The PDK used here is ASAP7 with modified .lib files: the timing, capacitance and power values were changed, while the .lef, .gds and wire RC files are unchanged. All results below are for the modified .lib, and differ from what the original PDK gives.

## config.mk

```make
export PLATFORM = asap7
export DESIGN_NAME = regfile_mp
export DESIGN_NICKNAME = d
export VERILOG_FILES = /design/src/rtl/regfile_pkg.sv /design/src/rtl/regfile_rd_port.sv /design/src/rtl/regfile_mp.sv
export SDC_FILE = /design/constraint.sdc
export NUM_CORES = 2
export LEC_CHECK = 0
export BC_NLDM_LIB_FILES = /design/modified/asap7sc7p5t_AO_RVT_FF_nldm_211120.lib /design/modified/asap7sc7p5t_INVBUF_RVT_FF_nldm_220122.lib /design/modified/asap7sc7p5t_OA_RVT_FF_nldm_211120.lib /design/modified/asap7sc7p5t_SIMPLE_RVT_FF_nldm_211120.lib /design/modified/asap7sc7p5t_SEQ_RVT_FF_nldm_220123.lib
export BUFFER_PORTS_ARGS = -buffer_cell BUFx2_ASAP7_75t_R
export CORE_ASPECT_RATIO = 1.75
export CORE_UTILIZATION = 30
export CORNER = BC
export CTS_BUF_LIST = BUFx16f_ASAP7_75t_R
export DETAILED_ROUTE_END_ITERATION = 6
export PLACE_DENSITY = 0.52
export SLEW_MARGIN = 40
export SYNTH_ARGS = -nofsm -noshare
export SYNTH_HDL_FRONTEND = slang
export SYNTH_HIERARCHICAL = 1
export SYNTH_MINIMUM_KEEP_SIZE = 0
export SYNTH_SLANG_ARGS = --single-unit
```

## constraint.sdc

```tcl
# times in ps, capacitances in fF
create_clock -name clk -period 177 [get_ports clk]
set_input_delay 35.4 -clock clk [delete_from_list [all_inputs] [get_ports clk]]
set_output_delay 35.4 -clock clk [all_outputs]
set_load 2 [all_outputs]
```

## src/rtl/regfile_pkg.sv

```systemverilog
// Shared constants and types for the multi-port integer register file.
package regfile_pkg;

  localparam int DATA_W_DEF = 32;
  localparam int ADDR_W_DEF = 5;

  typedef logic [DATA_W_DEF-1:0] word_t;
  typedef logic [ADDR_W_DEF-1:0] addr_t;

endpackage

```

## src/rtl/regfile_rd_port.sv

```systemverilog
// One read port: forwards same-cycle writes/reservations and holds the output registers.
module regfile_rd_port
  import regfile_pkg::*;
#(
  parameter int DATA_W   = DATA_W_DEF,
  parameter int ADDR_W   = ADDR_W_DEF,
  parameter int NUM_WR   = 2,
  parameter int ZERO_REG = 1
) (
  input  logic                     clk,
  input  logic                     rst_n,
  input  logic                     rd_en,
  input  logic [ADDR_W-1:0]        rd_addr,
  input  logic [DATA_W-1:0]        stor_word,
  input  logic                     busy_bit,
  input  logic [NUM_WR-1:0]        wr_en,
  input  logic [NUM_WR*ADDR_W-1:0] wr_addr,
  input  logic [NUM_WR*DATA_W-1:0] wr_data,
  input  logic                     rsv_en,
  input  logic [ADDR_W-1:0]        rsv_addr,
  output logic [DATA_W-1:0]        rd_data,
  output logic                     rd_busy
);

  logic [DATA_W-1:0] data_nxt_s;
  logic              busy_nxt_s;
  logic              is_zero_s;
  logic [DATA_W-1:0] data_r;
  logic              busy_r;

  // Resolve the post-edge view of the addressed register; ascending loop lets the higher write port win.
  always_comb begin
    data_nxt_s = stor_word;
    busy_nxt_s = busy_bit;
    is_zero_s  = (ZERO_REG != 0) && (rd_addr == {ADDR_W{1'b0}});
    for (int j = 0; j < NUM_WR; j++) begin
      if (wr_en[j] && (wr_addr[j*ADDR_W +: ADDR_W] == rd_addr)) begin
        data_nxt_s = wr_data[j*DATA_W +: DATA_W];
        busy_nxt_s = 1'b0;
      end else begin
        data_nxt_s = data_nxt_s;
      end
    end
    // A reservation issued alongside a write belongs to a newer producer.
    if (rsv_en && (rsv_addr == rd_addr)) begin
      busy_nxt_s = 1'b1;
    end else begin
      busy_nxt_s = busy_nxt_s;
    end
    if (is_zero_s) begin
      data_nxt_s = {DATA_W{1'b0}};
      busy_nxt_s = 1'b0;
    end else begin
      data_nxt_s = data_nxt_s;
    end
  end

  // Output registers update only on an enabled read, otherwise hold.
  always_ff @(posedge clk or negedge rst_n) begin
    if (!rst_n) begin
      data_r <= {DATA_W{1'b0}};
      busy_r <= 1'b0;
    end else if (rd_en) begin
      data_r <= data_nxt_s;
      busy_r <= busy_nxt_s;
    end
  end

  assign rd_data = data_r;
  assign rd_busy = busy_r;

endmodule

```

## src/rtl/regfile_mp.sv

```systemverilog
// Parametrised multi-port register file with write forwarding, write priority and busy scoreboard.
module regfile_mp
  import regfile_pkg::*;
#(
  parameter int DATA_W   = DATA_W_DEF,
  parameter int ADDR_W   = ADDR_W_DEF,
  parameter int NUM_RD   = 2,
  parameter int NUM_WR   = 2,
  parameter int ZERO_REG = 1
) (
  input  logic                     clk,
  input  logic                     rst_n,
  input  logic [NUM_RD-1:0]        rd_en,
  input  logic [NUM_RD*ADDR_W-1:0] rd_addr,
  output logic [NUM_RD*DATA_W-1:0] rd_data,
  output logic [NUM_RD-1:0]        rd_busy,
  input  logic [NUM_WR-1:0]        wr_en,
  input  logic [NUM_WR*ADDR_W-1:0] wr_addr,
  input  logic [NUM_WR*DATA_W-1:0] wr_data,
  input  logic                     rsv_en,
  input  logic [ADDR_W-1:0]        rsv_addr
);

  localparam int DEPTH = 2**ADDR_W;

  logic [DATA_W-1:0] mem_r [DEPTH];
  logic [DEPTH-1:0]  busy_r;
  logic [NUM_WR-1:0] wr_ok_s;
  logic              rsv_ok_s;

  // Qualify writes and reservations against the hardwired zero register.
  always_comb begin
    for (int j = 0; j < NUM_WR; j++) begin
      wr_ok_s[j] = wr_en[j] &&
                   !((ZERO_REG != 0) && (wr_addr[j*ADDR_W +: ADDR_W] == {ADDR_W{1'b0}}));
    end
    rsv_ok_s = rsv_en && !((ZERO_REG != 0) && (rsv_addr == {ADDR_W{1'b0}}));
  end

  // Storage: later loop iterations overwrite earlier ones, so the highest write port wins.
  always_ff @(posedge clk or negedge rst_n) begin
    if (!rst_n) begin
      for (int i = 0; i < DEPTH; i++) begin
        mem_r[i] <= {DATA_W{1'b0}};
      end
    end else begin
      for (int j = 0; j < NUM_WR; j++) begin
        if (wr_ok_s[j]) begin
          mem_r[wr_addr[j*ADDR_W +: ADDR_W]] <= wr_data[j*DATA_W +: DATA_W];
        end
      end
    end
  end

  // Busy scoreboard: writes clear, a reservation afterwards sets and so wins a same-address clash.
  always_ff @(posedge clk or negedge rst_n) begin
    if (!rst_n) begin
      busy_r <= {DEPTH{1'b0}};
    end else begin
      for (int j = 0; j < NUM_WR; j++) begin
        if (wr_ok_s[j]) begin
          busy_r[wr_addr[j*ADDR_W +: ADDR_W]] <= 1'b0;
        end
      end
      if (rsv_ok_s) begin
        busy_r[rsv_addr] <= 1'b1;
      end
    end
  end

  for (genvar k = 0; k < NUM_RD; k++) begin : g_rd
    logic [ADDR_W-1:0] addr_s;
    assign addr_s = rd_addr[k*ADDR_W +: ADDR_W];

    regfile_rd_port #(
      .DATA_W   (DATA_W),
      .ADDR_W   (ADDR_W),
      .NUM_WR   (NUM_WR),
      .ZERO_REG (ZERO_REG)
    ) u_rd_port (
      .clk       (clk),
      .rst_n     (rst_n),
      .rd_en     (rd_en[k]),
      .rd_addr   (addr_s),
      .stor_word (mem_r[addr_s]),
      .busy_bit  (busy_r[addr_s]),
      .wr_en     (wr_en),
      .wr_addr   (wr_addr),
      .wr_data   (wr_data),
      .rsv_en    (rsv_en),
      .rsv_addr  (rsv_addr),
      .rd_data   (rd_data[k*DATA_W +: DATA_W]),
      .rd_busy   (rd_busy[k])
    );
  end

endmodule

```

## asap7_excerpts/config.mk

```make
# Excerpt of asap7/config.mk
# The design's config.mk overrides what is set with ?=.
export DONT_USE_CELLS          = *x1p*_ASAP7* *xp*_ASAP7*
export DONT_USE_CELLS          += SDF* ICG*
export IO_PLACER_H             ?= M4
export IO_PLACER_V             ?= M5
export PLACE_DENSITY ?= 0.60
export MIN_ROUTING_LAYER       ?= M2
export MIN_CLK_ROUTING_LAYER   ?= M4
export MAX_ROUTING_LAYER       ?= M7
```

## asap7_excerpts/tech.lef

```lef
# Excerpt of asap7/lef/asap7_tech_1x_201209.lef
LAYER M1
  TYPE ROUTING ;
  DIRECTION VERTICAL ;
  PITCH 0.036 ;
  WIDTH 0.018 ;
END M1
LAYER M2
  TYPE ROUTING ;
  DIRECTION HORIZONTAL ;
  WIDTH 0.018 ;
  PITCH 0.045 0.036 ;
END M2
LAYER M3
  TYPE ROUTING ;
  DIRECTION VERTICAL ;
  PITCH 0.036 ;
  WIDTH 0.018 ;
END M3
LAYER M4
  TYPE ROUTING ;
  DIRECTION HORIZONTAL ;
  PITCH 0.048 ;
  WIDTH 0.024 ;
END M4
LAYER M5
  TYPE ROUTING ;
  DIRECTION VERTICAL ;
  PITCH 0.048 ;
  WIDTH 0.024 ;
END M5
LAYER M6
  TYPE ROUTING ;
  DIRECTION HORIZONTAL ;
  PITCH 0.064 ;
  WIDTH 0.032 ;
END M6
LAYER M7
  TYPE ROUTING ;
  DIRECTION VERTICAL ;
  PITCH 0.064 ;
  WIDTH 0.032 ;
  TYPE ROUTING ;
  DIRECTION VERTICAL ;
END M7
# Excerpt of asap7/lef/asap7sc7p5t_28_R_1x_220121a.lef
SITE asap7sc7p5t
  CLASS CORE ;
  SIZE 0.054 BY 0.270 ;
END asap7sc7p5t
```

## asap7_excerpts/setRC.tcl

```tcl
# Excerpt of asap7/setRC.tcl
# kohm/um and fF/um, for estimates until the routed wires are extracted.
set_layer_rc -layer M2 -resistance 4.62311E-02 -capacitance 1.84542E-01
set_layer_rc -layer M3 -resistance 3.63251E-02 -capacitance 1.53955E-01
set_layer_rc -layer M4 -resistance 2.03083E-02 -capacitance 1.89434E-01
set_layer_rc -layer M5 -resistance 1.93005E-02 -capacitance 1.71593E-01
set_layer_rc -layer M6 -resistance 1.18619E-02 -capacitance 1.76146E-01
set_layer_rc -layer M7 -resistance 1.25311E-02 -capacitance 1.47030E-01
set_wire_rc -signal -resistance 3.23151E-02 -capacitance 1.73323E-01
set_wire_rc -clock -resistance 5.13971E-02 -capacitance 1.44549E-01
```

## asap7_excerpts/modified/cells.lib

```liberty
/* Modified .lib (not the original ASAP7 values) */
/* Excerpt of the modified library that the flow read. It holds, for a selection of cell families,
   the type with the most instances after synthesis. It also covers part of the worst setup path
   after synthesis. Some of that path's arcs have their delay table, with only the index points near
   the path's slews and loads. Where several tables fit an arc's edges, the slowest sets its delay;
   tables that set no delay on this path are left out. The other tables are samples, cut to their
   first index points. Units and nominal conditions, the same in each file, are given once. Other
   cells, attributes and tables are omitted. */
/* /design/modified/asap7sc7p5t_AO_RVT_FF_nldm_211120.lib (modified) */
library (asap7sc7p5t_AO_RVT_FF_nldm_211120) {
  delay_model : table_lookup;
  capacitive_load_unit (1,ff);
  leakage_power_unit : "1pW";
  time_unit : "1ps";
  voltage_unit : "1V";
  input_threshold_pct_fall : 50;
  input_threshold_pct_rise : 50;
  nom_voltage : 0.77;
  output_threshold_pct_fall : 50;
  output_threshold_pct_rise : 50;
  slew_lower_threshold_pct_fall : 10;
  slew_lower_threshold_pct_rise : 10;
  slew_upper_threshold_pct_fall : 90;
  slew_upper_threshold_pct_rise : 90;
  lu_table_template (delay_template_7x7_x1) {
    variable_1 : input_net_transition;
    variable_2 : total_output_net_capacitance;
  }
  power_lut_template (power_template_7x7_x1) {
    variable_1 : input_transition_time;
    variable_2 : total_output_net_capacitance;
  }
  cell (AO221x1_ASAP7_75t_R) {
    area : 0.1458;
    leakage_power () {
      value : 56.6729;
    }
    pin (Y) {
      direction : output;
      function : "(A1 * A2) + (B1 * B2) + (C)";
      max_capacitance : 46.08;
      internal_power () {
        related_pin : "C";
        when : "(!A1 * !A2 * !B1 * !B2)";
        rise_power (power_template_7x7_x1) {
          index_1 ("5, 10");
          index_2 ("0.72, 1.44, 2.88");
          values ( \
            "0.130067, 0.135277, 0.141065", \
            "0.126251, 0.131217, 0.135772" \
          );
        }
      }
    }
    pin (A1) {
      direction : input;
      capacitance : 0.377567;
    }
    pin (A2) {
      direction : input;
      capacitance : 0.352953;
    }
    pin (B1) {
      direction : input;
      capacitance : 0.410713;
    }
    pin (B2) {
      direction : input;
      capacitance : 0.387062;
    }
    pin (C) {
      direction : input;
      capacitance : 0.384777;
    }
  }
  cell (AO222x2_ASAP7_75t_R) {
    area : 0.17496;
    pin (Y) {
      direction : output;
      function : "(A1 * A2) + (B1 * B2) + (C1 * C2)";
      max_capacitance : 92.16;
      timing () {
        related_pin : "B2";
        timing_sense : positive_unate;
        timing_type : combinational;
        when : "(A1 * !A2 * B1 * C1 * !C2)";
        cell_fall (delay_template_7x7_x1) {
          index_1 ("5, 10");
          index_2 ("1.44, 2.88");
          values ( \
            "24.9224, 27.5003", \
            "25.8966, 28.4747" \
          );
        }
      }
    }
    pin (A1) {
      direction : input;
      capacitance : 0.440646;
    }
    pin (A2) {
      direction : input;
      capacitance : 0.41607;
    }
    pin (B1) {
      direction : input;
      capacitance : 0.437885;
    }
    pin (B2) {
      direction : input;
      capacitance : 0.404468;
    }
    pin (C1) {
      direction : input;
      capacitance : 0.469701;
    }
    pin (C2) {
      direction : input;
      capacitance : 0.438734;
    }
  }
  cell (AO31x2_ASAP7_75t_R) {
    area : 0.23328;
    pin (Y) {
      direction : output;
      function : "(A1 * A2 * A3) + (B)";
      max_capacitance : 92.16;
      timing () {
        related_pin : "B";
        timing_sense : positive_unate;
        timing_type : combinational;
        when : "(A1 * A2 * !A3)";
        cell_fall (delay_template_7x7_x1) {
          index_1 ("5, 10");
          index_2 ("1.44, 2.88, 5.76");
          values ( \
            "11.9096, 13.747, 16.8767", \
            "13.1231, 15.0207, 18.2105" \
          );
        }
      }
    }
    pin (A1) {
      direction : input;
      capacitance : 0.890359;
    }
    pin (A2) {
      direction : input;
      capacitance : 0.833522;
    }
    pin (A3) {
      direction : input;
      capacitance : 0.826272;
    }
    pin (B) {
      direction : input;
      capacitance : 0.717099;
    }
  }
}
/* /design/modified/asap7sc7p5t_INVBUF_RVT_FF_nldm_220122.lib (modified) */
library (asap7sc7p5t_INVBUF_RVT_FF_nldm_211120) {
  lu_table_template (delay_template_7x7_x1) {
    variable_1 : input_net_transition;
    variable_2 : total_output_net_capacitance;
  }
  cell (BUFx12f_ASAP7_75t_R) {
    area : 0.26244;
    pin (Y) {
      direction : output;
      function : "A";
      max_capacitance : 368.64;
      timing () {
        related_pin : "A";
        timing_sense : positive_unate;
        timing_type : combinational;
        cell_rise (delay_template_7x7_x1) {
          index_1 ("5, 10, 20");
          index_2 ("5.76, 11.52, 23.04");
          values ( \
            "7.53248, 8.7225, 10.78", \
            "8.50566, 9.69306, 11.7488", \
            "10.0981, 11.2992, 13.3636" \
          );
        }
      }
    }
    pin (A) {
      direction : input;
      capacitance : 2.02936;
    }
  }
  cell (BUFx2_ASAP7_75t_R) {
    area : 0.0729;
    leakage_power () {
      value : 80.8901;
    }
    pin (Y) {
      direction : output;
      function : "A";
      max_capacitance : 92.16;
    }
    pin (A) {
      direction : input;
      capacitance : 0.450093;
    }
  }
  cell (BUFx3_ASAP7_75t_R) {
    area : 0.08748;
    pin (Y) {
      direction : output;
      function : "A";
      max_capacitance : 92.16;
      timing () {
        related_pin : "A";
        timing_sense : positive_unate;
        timing_type : combinational;
        cell_rise (delay_template_7x7_x1) {
          index_1 ("5, 10");
          index_2 ("5.76, 11.52, 23.04");
          values ( \
            "10.3478, 13.7492, 20.3301", \
            "11.3052, 14.7018, 21.2835" \
          );
        }
      }
    }
    pin (A) {
      direction : input;
      capacitance : 0.54094;
    }
  }
  cell (INVx1_ASAP7_75t_R) {
    area : 0.04374;
    leakage_power () {
      value : 31.9639;
    }
    pin (Y) {
      direction : output;
      function : "!A";
      max_capacitance : 46.08;
      timing () {
        related_pin : "A";
        timing_sense : negative_unate;
        timing_type : combinational;
        cell_rise (delay_template_7x7_x1) {
          index_1 ("5, 10, 20");
          index_2 ("0.72, 1.44");
          values ( \
            "3.24328, 4.47649", \
            "4.16623, 5.52662", \
            "5.47239, 7.2794" \
          );
        }
      }
    }
    pin (A) {
      direction : input;
      capacitance : 0.492276;
    }
  }
}
/* /design/modified/asap7sc7p5t_OA_RVT_FF_nldm_211120.lib (modified) */
library (asap7sc7p5t_OA_RVT_FF_nldm_211120) {
  lu_table_template (delay_template_7x7_x1) {
    variable_1 : input_net_transition;
    variable_2 : total_output_net_capacitance;
  }
  power_lut_template (power_template_7x7_x1) {
    variable_1 : input_transition_time;
    variable_2 : total_output_net_capacitance;
  }
  cell (OA21x2_ASAP7_75t_R) {
    area : 0.10206;
    leakage_power () {
      value : 174.038;
    }
    pin (Y) {
      direction : output;
      function : "(A1 * B) + (A2 * B)";
      max_capacitance : 92.16;
      timing () {
        related_pin : "A1";
        timing_sense : positive_unate;
        timing_type : combinational;
        cell_fall (delay_template_7x7_x1) {
          index_1 ("5, 10, 20");
          index_2 ("1.44, 2.88");
          values ( \
            "14.6104, 16.748", \
            "15.5278, 17.661", \
            "17.419, 19.5456" \
          );
        }
      }
      internal_power () {
        related_pin : "B";
        when : "(!A1 * A2)";
        rise_power (power_template_7x7_x1) {
          index_1 ("5, 10, 20");
          index_2 ("1.44, 2.88, 5.76");
          values ( \
            "0.172458, 0.180439, 0.189333", \
            "0.167772, 0.175223, 0.184589", \
            "0.163994, 0.169326, 0.172611" \
          );
        }
      }
    }
    pin (A1) {
      direction : input;
      capacitance : 0.439033;
    }
    pin (A2) {
      direction : input;
      capacitance : 0.460428;
    }
    pin (B) {
      direction : input;
      capacitance : 0.451788;
    }
  }
}
/* /design/modified/asap7sc7p5t_SIMPLE_RVT_FF_nldm_211120.lib (modified) */
library (asap7sc7p5t_SIMPLE_RVT_FF_nldm_250407) {
  lu_table_template (delay_template_7x7) {
    variable_1 : input_net_transition;
    variable_2 : total_output_net_capacitance;
  }
  cell (AND3x1_ASAP7_75t_R) {
    area : 0.08748;
    cell_leakage_power : 56.0996;
    leakage_power () {
      value : 56.0996;
    }
    pin (Y) {
      direction : output;
      function : "(A * B * C)";
      max_capacitance : 46.08;
      timing () {
        related_pin : "A";
        timing_sense : positive_unate;
        timing_type : combinational;
        cell_rise (delay_template_7x7) {
          index_1 ("5, 10");
          index_2 ("0.72, 1.44, 2.88");
          values ( \
            "11.0637, 12.8619, 15.9323", \
            "11.9458, 13.7339, 16.7996" \
          );
        }
      }
    }
    pin (A) {
      direction : input;
      capacitance : 0.574923;
    }
    pin (B) {
      direction : input;
      capacitance : 0.538953;
    }
    pin (C) {
      direction : input;
      capacitance : 0.567967;
    }
  }
  cell (NAND2x1_ASAP7_75t_R) {
    area : 0.08748;
    cell_leakage_power : 59.1485;
    leakage_power () {
      value : 59.1485;
    }
    pin (Y) {
      direction : output;
      function : "(!A) + (!B)";
      max_capacitance : 46.08;
      timing () {
        related_pin : "B";
        timing_sense : negative_unate;
        timing_type : combinational;
        cell_fall (delay_template_7x7) {
          index_1 ("10, 20, 40");
          index_2 ("0.72, 1.44");
          values ( \
            "3.54232, 4.5867", \
            "4.29009, 5.67644", \
            "5.13789, 6.9984" \
          );
        }
      }
    }
    pin (A) {
      direction : input;
      capacitance : 0.798445;
    }
    pin (B) {
      direction : input;
      capacitance : 0.799607;
    }
  }
  cell (NOR2x1_ASAP7_75t_R) {
    area : 0.08748;
    cell_leakage_power : 50.9189;
    leakage_power () {
      value : 50.9189;
    }
    pin (Y) {
      direction : output;
      function : "(!A * !B)";
      max_capacitance : 46.08;
      timing () {
        related_pin : "A";
        timing_sense : negative_unate;
        timing_type : combinational;
        cell_rise (delay_template_7x7) {
          index_1 ("5, 10");
          index_2 ("0.72, 1.44");
          values ( \
            "6.72714, 8.60009", \
            "7.93548, 9.86821" \
          );
        }
      }
    }
    pin (A) {
      direction : input;
      capacitance : 0.893341;
    }
    pin (B) {
      direction : input;
      capacitance : 0.905436;
    }
  }
  cell (OR4x1_ASAP7_75t_R) {
    area : 0.10206;
    cell_leakage_power : 87.4113;
    leakage_power () {
      value : 87.4113;
    }
    pin (Y) {
      direction : output;
      function : "(A) + (B) + (C) + (D)";
      max_capacitance : 46.08;
      timing () {
        related_pin : "A";
        timing_sense : positive_unate;
        timing_type : combinational;
        cell_rise (delay_template_7x7) {
          index_1 ("5, 10");
          index_2 ("0.72, 1.44");
          values ( \
            "5.94077, 7.16738", \
            "6.7896, 8.01769" \
          );
        }
      }
    }
    pin (A) {
      direction : input;
      capacitance : 0.551821;
    }
    pin (B) {
      direction : input;
      capacitance : 0.515462;
    }
    pin (C) {
      direction : input;
      capacitance : 0.514361;
    }
    pin (D) {
      direction : input;
      capacitance : 0.529572;
    }
  }
  cell (TIEHIx1_ASAP7_75t_R) {
    area : 0.04374;
    cell_leakage_power : 0.67458;
    leakage_power () {
      value : 0.67458;
    }
    pin (H) {
      direction : output;
      function : "1";
    }
  }
  cell (XNOR2x2_ASAP7_75t_R) {
    area : 0.16038;
    cell_leakage_power : 155.909;
    leakage_power () {
      value : 155.909;
    }
    pin (Y) {
      direction : output;
      function : "(A * B) + (!A * !B)";
      max_capacitance : 92.16;
      timing () {
        related_pin : "A";
        timing_sense : non_unate;
        timing_type : combinational;
        cell_rise (delay_template_7x7) {
          index_1 ("5, 10, 20");
          index_2 ("1.44, 2.88");
          values ( \
            "12.2338, 13.5716", \
            "12.9155, 14.2565", \
            "14.1086, 15.4479" \
          );
        }
      }
    }
    pin (A) {
      direction : input;
      capacitance : 1.07142;
    }
    pin (B) {
      direction : input;
      capacitance : 1.0042;
    }
  }
}
/* /design/modified/asap7sc7p5t_SEQ_RVT_FF_nldm_220123.lib (modified) */
library (asap7sc7p5t_SEQ_RVT_FF_nldm_220123) {
  lu_table_template (delay_template_7x7) {
    variable_1 : input_net_transition;
    variable_2 : total_output_net_capacitance;
  }
  power_lut_template (passive_power_template_7x1) {
    variable_1 : input_transition_time;
  }
  cell (DFFASRHQNx1_ASAP7_75t_R) {
    area : 0.37908;
    leakage_power () {
      value : 211.645;
    }
    pin (QN) {
      direction : output;
      function : "IQN";
      max_capacitance : 46.08;
      timing () {
        related_pin : "CLK";
        timing_sense : non_unate;
        timing_type : rising_edge;
        cell_rise (delay_template_7x7) {
          index_1 ("5, 10, 20");
          index_2 ("0.72, 1.44");
          values ( \
            "31.4023, 34.4044", \
            "32.6902, 35.7008", \
            "34.9918, 38.0028" \
          );
        }
      }
    }
    pin (CLK) {
      direction : input;
      capacitance : 0.472963;
      internal_power () {
        when : "(!D * !RESETN * !SETN * !QN)";
        rise_power (passive_power_template_7x1) {
          index_1 ("5, 10, 20");
          values ( \
            "0.28098, 0.276914, 0.272976" \
          );
        }
      }
    }
    pin (D) {
      direction : input;
      capacitance : 0.586023;
    }
    pin (RESETN) {
      direction : input;
      capacitance : 0.754734;
    }
    pin (SETN) {
      direction : input;
      capacitance : 1.09459;
    }
    ff (IQN,IQNN) {
      clear : "!SETN";
      clocked_on : "CLK";
      next_state : "!D";
      preset : "!RESETN";
    }
  }
}
```

(results with the modified .lib)
# Word-level counts from Yosys, hierarchy flattened
# Cells that the tools add are included.
[totals]
out_inout_bits = 66
mem_count = 0
ramBits = 0
word_cells = 129
in_bits = 96
ff_bits = 1122
rom_bits = 0
latch_bits = 0
[op_classes]
add_sub_neg = 0
reduce_logical = 22
n_mul = 0
eq_ne = 6
n_lt_le_gt_ge = 14
bitwise_logic = 9
n_shift = 0
n_div = 0
mux = 41
[op_table]
columns = ["operator", "n"]
rows = [
  ["$bwmux 1024", 2],
  ["$mux 1024", 2],
  ["$mux 32", 15],
  ["$bmux 32 s5", 2],
  ["$demux 32 s5", 2],
  ["$and 32x32->32", 2],
  ["$not 32->32", 2],
  ["$or 32x32->32", 1],
  ["$eq 5x5->1", 6],
  ["$lt 5x6->1 const B", 5],
  ["$logic_not 5->1", 5],
  ["$ge 6x6->1 const B", 4],
  ["$not 5->6", 4],
  ["$demux 1 s5", 3],
  ["$ge 5x1->1 const B", 3],
  ["$logic_and 1x1->1", 14],
  ["$mux 1", 13],
  ["$lt 6x1->1 const B", 2],
  ["$bmux 1 s5", 2],
  ["$logic_not 1->1", 3],
]

# Longest topological paths before layout
[depth]
word_depth = 11
depth_mapped = 12
mapped_depth_nobuf = 7

# Hierarchy
# The synthesis kept the hierarchy.
[by_module_without_submodules]
columns = ["mod", "seq_area_each_um2", "area_each_um2", "cells_per_inst", "instances"]
rows = [
  ["regfile_mp", 387.799, 1140.914, 8636, 1],
  ["regfile_rd_port", 12.510, 31.697, 222, 2],
]

# Worst setup path after synthesis
# Ideal clock, no wire load.
[synth_timing]
kind = "input-to-reg"
start = "in rd_addr[0]"
end = "reg g_rd[0].u_rd_port.data_r[13]"
arrival_time_ps = 166.6
n_path_buf = 3
path_slack_ps = 5.7
setup_time_ps = 4.7
path_stages = 10
t_required_ps = 172.3
path_cell_list = "BUFx6f -> BUFx12f -> BUFx3 -> NAND2x1 -> OA211x2 -> OA21x2 -> OA221x2 -> AO31x2 -> AO21x1 -> AO222x2"
[synth_between]
elab_chain_cells = 7
elab_cells_between_ends = 12
cone_classes = "eq/ne (2); mux (6); bitwise (1); reduce/logical (3)"
[synth_lines]
columns = ["item", "line_no", "rtl"]
rows = [
  ["from (decl)", "regfile_mp.sv:14", "input logic [NUM_RD*ADDR_W-1:0] rd_addr,"],
  ["$not 5->6 (implied by the code)", "regfile_mp.sv:85", ".stor_word (mem_r[addr_s]),"],
  ["$bmux 32 s5", "regfile_mp.sv:85", ""],
  ["$mux 32 (implied by the code) (2 in series)", "regfile_mp.sv:85", ""],
  ["$mux 32 (2 in series)", "regfile_rd_port.sv:37", "if (wr_en[j] && (wr_addr[j*ADDR_W +: ADDR_W] == rd_addr)) begin"],
  ["$mux 32 *", "regfile_rd_port.sv:50", "if (is_zero_s) begin"],
  ["to (signal assigned)", "regfile_rd_port.sv:61", "data_r <= {DATA_W{1'b0}};"],
  ["to (signal assigned)", "regfile_rd_port.sv:64", "data_r <= data_nxt_s;"],
  ["to (decl)", "regfile_rd_port.sv:28", "logic [DATA_W-1:0] data_r;"],
]
# Every way passes the cells marked *; elsewhere a longest branch is shown, timed or not. The select of a mux whose other input is x is not followed.
# A chain may end at the register's enable or synchronous reset.

# Worst setup path after layout
[layout_timing]
start = "in rd_addr[5]"
end = "reg g_rd[1].u_rd_port.data_r[14]"
[layout_between]
elab_chain_cells = 7
elab_cells_between_ends = 12
cone_classes = "eq/ne (2); mux (6); bitwise (1); reduce/logical (3)"
[layout_lines]
columns = ["item", "line_no"]
rows = [
  ["$not 5->6 (implied by the code)", "regfile_mp.sv:85"],
  ["$bmux 32 s5", "regfile_mp.sv:85"],
  ["$mux 32 (implied by the code) (2 in series)", "regfile_mp.sv:85"],
  ["$mux 32 (2 in series)", "regfile_rd_port.sv:37"],
  ["$mux 32 *", "regfile_rd_port.sv:50"],
  ["to (signal assigned)", "regfile_rd_port.sv:61"],
  ["to (signal assigned)", "regfile_rd_port.sv:64"],
  ["to (decl)", "regfile_rd_port.sv:28"],
]
# Marks and branches as above.

# Use of the excerpt's cells after synthesis
[synth_cell_usage]
columns = ["cell", "n", "area_um2"]
rows = [
  ["OA21x2", 1091, 111.347],
  ["DFFASRHQNx1", 1089, 412.818],
  ["BUFx2", 1013, 73.848],
  ["NAND2x1", 936, 81.881],
  ["AO221x1", 914, 133.261],
  ["INVx1", 846, 37.004],
  ["NOR2x1", 709, 62.023],
  ["AND3x1", 281, 24.582],
  ["AO222x2", 164, 28.693],
  ["OR4x1", 127, 12.962],
  ["BUFx3", 113, 9.885],
  ["AO31x2", 66, 15.396],
  ["XNOR2x2", 12, 1.925],
  ["TIEHIx1", 3, 0.131],
  ["BUFx12f", 1, 0.262],
  ["other types (27)", 1715, 198.288],
  ["all cells", 9080, 1204.308],
]

# Worst setup path after synthesis, arc by arc
# Ideal clock, no wire load.
[synth_path_start]
kind = "input-to-reg"
input_arrival_ps = 35.4
[synth_arcs]
columns = ["cell", "arc", "edges", "input_transition_ps", "fanout", "load_fF", "cell_delay_ps"]
rows = [
  ["BUFx6f", "A to Y", "rise to rise", 0.0, 3, 4.11, 6.6],
  ["BUFx12f", "A to Y", "rise to rise", 4.8, 10, 8.33, 8.0],
  ["BUFx3", "A to Y", "rise to rise", 5.4, 10, 7.98, 11.7],
  ["NAND2x1", "B to Y", "rise to fall", 12.2, 1, 0.31, 3.1],
  ["OA211x2", "C to Y", "fall to fall", 3.6, 1, 0.44, 21.2],
  ["OA21x2", "A1 to Y", "fall to fall", 7.5, 1, 0.68, 13.9],
  ["OA221x2", "A1 to Y", "fall to fall", 5.4, 1, 0.72, 21.6],
  ["AO31x2", "B to Y", "fall to fall", 7.1, 1, 0.44, 11.1],
  ["AO21x1", "A1 to Y", "fall to fall", 3.7, 1, 0.40, 10.6],
  ["AO222x2", "B2 to Y", "fall to fall", 4.7, 1, 0.58, 23.3],
]
[synth_path_end]
arrival_time_ps = 166.6
t_required_ps = 172.3
path_slack_ps = 5.7

(results with the modified .lib)
==> results.sh <==
export IMPL_status="completed"
export IMPL_ys_async_sr_fraction=1.00
export IMPL_min_path_type="input pin to flop"
export IMPL_cp_data_required_time_ps=227
export IMPL_totalWireLength_um=58600
export IMPL_cts_tree="built"
export IMPL_synth_seq_area_share=0.343
export IMPL_portBuffers=161
export IMPL_max_stage_delay_ps=23
export IMPL_vias_per_cell=10.1
export IMPL_rr_worst_depth=7
export IMPL_die_w_um=49.9
export IMPL_grt_usage=0.156
export IMPL_fin_nets=10700
export IMPL_worstMarginPinSlew_ps=180
export IMPL_via_count=116000
export IMPL_setup_violations_final=0
export IMPL_fin_crit_sh=0.993
export IMPL_grt_pass1_wl_um=76000
export IMPL_drc=0
export IMPL_crit_type="input pin to flop"
export IMPL_skew_ps=10.1
export IMPL_drv_slew=0
export IMPL_drive_above_1_share=0.379
export IMPL_hold_viol=0
export IMPL_r2r_start="mem_r[896]$_DFF_PN0_"
export IMPL_hold_start="wr_data[2]"
export IMPL_path_max_fanout=30
export IMPL_syn_to_final_growth_pct=13.7
export IMPL_syn_cell_area_mm2=0.00120
export IMPL_hpwlAfterDp_um=42000
export IMPL_gp_congestion=0.682
export IMPL_cp_cell_sequence="BUFx8 -> BUFx6f -> BUFx6f -> NOR2x1 -> AO21x1 -> AO221x1 -> OA221x2 -> AO31x2 -> AO21x1 -> AO222x2 -> BUFx2"
export IMPL_path_clk_slew_ps=9
export IMPL_drt_first_pass_iters=7
export IMPL_power_total_uw=32300
export IMPL_overflow=0
export IMPL_vdd_drop_max_v=0.0159
export IMPL_p_leak_uw=0.749
export IMPL_design_die_area_mm2=0.00428
export IMPL_cts_root_buf="BUFx16f"
export IMPL_clock_sinks=1089
export IMPL_min_to="mem_r[962]$_DFF_PN0_"
export IMPL_relSlewSlack=0.438
export IMPL_insertion_delay_ps=56
export IMPL_cts_htree_levels=3
export IMPL_drt_m2_wl_um=15800
export IMPL_syn_avg_cell_area_um2=0.133
export IMPL_core_mm2=0.00400
export IMPL_max_freq_mhz=5690
export IMPL_synth_top_cell_by_area="DFFASRHQNx1"
export IMPL_wl_m4_um=8910
export IMPL_synth_flop_cell="DFFASRHQNx1"
export IMPL_cp_slowest_cell="AO222x2"
export IMPL_die_height_um=85.8
export IMPL_timing_rr_end="g_rd[1].u_rd_port/rd_data[0]$_DFFE_PN0P_"
export IMPL_cts_buffers=66
export IMPL_synthTopCellsByArea="DFFASRHQNx1 (34%), AO221x1 (11%), OA21x2 (9.2%)"
export IMPL_startpoint_type="input pin"
export IMPL_wl_per_cell_um=5.12
export IMPL_diodes=0
export IMPL_start_util=0.301
export IMPL_end_kind="flop"
export IMPL_clk_path_buf_depth=3
export IMPL_hold_depth=4
export IMPL_min_period_ps=176
export IMPL_dp_cells=11200
export IMPL_rsz0062_at_grt="no"
export IMPL_grt_pass1_vias=93200
export IMPL_drtAntennaViolNets=0
export IMPL_syn_inst=9080
export IMPL_ys_types=42
export IMPL_drt_iter0_drc=4705
export IMPL_fin_area_mm2=0.00137
export IMPL_p_per_area_mw_per_mm2=23500
export IMPL_synth_seq_cells=1089
export IMPL_drv_cap=0
export IMPL_io_pins=162
export IMPL_dpl_cell_area_mm2=0.00133
export IMPL_grt_max_degree=71
export IMPL_rows=310
export IMPL_yosys_area_top_type_share=0.343
export IMPL_wl_m3_um=29500
export IMPL_fin_cells=11400
export IMPL_r2r_slack_ps=2
export IMPL_critical_path_arrival_ps=226
export IMPL_ys_warn_count=34
==> per-stage QoR <==
stage	hold slack, ps	worst slack [ps]	utilization	TNS, ps
floorplan	21.0	5.71	-	0
CTS	0.133	2.29	0.342	0
global placement	36.1	-35.2	0.332	-1954
global route	12.6	1.55	0.342	0
finish	16.2	1.25	0.342	0
detailed placement	36.5	-36.7	0.332	-1837
==> worst max-delay path: cells and delay by family <==
kind	cells	cell delay (ps)
AOI/OAI and AO/OA	6	102
buffers and inverters	4	43
and+or+nand+nor	1	11
==> cell usage in the layout, fill, tap and decap left out, types with 19 or more instances in the layout <==
| master | Yosys | final |
|---|---|---|
| OA21x2 | 1091 | 1091 |
| DFFASRHQNx1 | 1089 | 1089 |
| TIEHIx1 | 3 | 1089 |
| NAND2x1 | 936 | 936 |
| AO221x1 | 914 | 914 |
| INVx1 | 846 | 858 |
| OA211x2 | 848 | 848 |
| BUFx3 | 113 | 766 |
| NOR2x1 | 709 | 707 |
| BUFx6f | 52 | 493 |
| BUFx2 | 1013 | 326 |
| AND3x1 | 281 | 281 |
| AO21x1 | 268 | 268 |
| AO222x2 | 164 | 164 |
| AOI21x1 | 150 | 150 |
| OR4x1 | 127 | 127 |
| AND2x2 | 95 | 95 |
| AND4x1 | 87 | 81 |
| BUFx16f | 0 | 70 |
| AO31x2 | 66 | 66 |
| OA221x2 | 53 | 53 |
| AO32x1 | 30 | 30 |
| OAI21x1 | 22 | 22 |
| AOI211x1 | 19 | 19 |
==> area by class of cell <==
cell class	instances	area (um2)
clock inverter	44	3.95
sequential	1089	413
clock buffer	69	22.1
timing repair buffer	1589	164
fill	18700	2630
multi-input combinational	5934	660
tie	1089	47.6
inverter	850	37.3
tap	776	22.6
==> worst max-delay path by stage <==
stage | from | end | slack [ps] | cells after the start
after floorplan | rd_addr[0] | g_rd[0].u_rd_port/rd_data[13]$_DFFE_PN0P_ | 6 | 10
after global placement | rd_addr[5] | g_rd[1].u_rd_port/rd_data[19]$_DFFE_PN0P_ | -35 | 11
after detailed placement | rd_addr[5] | g_rd[1].u_rd_port/rd_data[19]$_DFFE_PN0P_ | -37 | 11
after CTS | mem_r[896]$_DFF_PN0_ | g_rd[1].u_rd_port/rd_data[0]$_DFFE_PN0P_ | 2 | 7
after global routing | mem_r[896]$_DFF_PN0_ | g_rd[1].u_rd_port/rd_data[0]$_DFFE_PN0P_ | 2 | 7
final | rd_addr[5] | g_rd[1].u_rd_port/rd_data[14]$_DFFE_PN0P_ | 1 | 11
==> what timing repair did <==
item	CTS	global route
hold endpoints to repair	969	0
resized for setup	0	0
setup endpoints to repair	0	1
hold buffers	168	0
setup buffers	0	1
==> synth_stat cells (3+ instances only) <==
cell / count
OA221x2: 53
AND4x1: 87
BUFx3: 113
NOR2x1: 709
XNOR2x2: 12
AOI22x1: 5
OAI21x1: 22
OA21x2: 1091
INVx1: 846
NOR2x2: 4
TIEHIx1: 3
AND2x2: 95
AND5x1: 10
AOI221x1: 12
OA211x2: 848
OR3x1: 15
AO31x2: 66
BUFx4f: 25
BUFx6f: 52
AO21x1: 268
AO32x1: 30
NAND2x1: 936
AO222x2: 164
AOI21x1: 150
AND3x1: 281
BUFx2: 1013
OR4x1: 127
AOI211x1: 19
DFFASRHQNx1: 1089
INVx2: 4
AO221x1: 914
==> state kept, by name (all words and copies together) (netlist names) <==
name	count
mem_r	992
g_rd.u_rd_port/rd_data	64
busy_r	31
g_rd.u_rd_port/rd_busy	2
==> logic make-up after synthesis <==
kind of cell	after synthesis	synth area share
AOI/OAI and AO/OA	3647	0.377
and+or+nand+nor	2271	0.168
buffers and inverters	2054	0.109
DFF	1089	0.343
xor gates and xnor gates	16	0.00215
other	3	0.000109
==> power breakdown <==
part	internal (uW)	total, uW	switching [uW]
logic	7490	13300	5810
registers	9970	11900	1930
clock network	3500	7060	3570
total	21000	32300	11300
==> routing by layer <==
| layer | track usage | vias to the layer above | share of wire |
|---|---|---|---|
| M7 | 0.00410 | - | 0.0032 |
| M6 | 0.000318 | 42 | 0.00065 |
| M5 | 0.0680 | 64 | 0.072 |
| M4 | 0.0524 | 1806 | 0.15 |
| M3 | 0.336 | 13100 | 0.50 |
| M2 | 0.299 | 65400 | 0.27 |
| M1 | - | 35100 | - |
(Power assumes the default switching activity.)
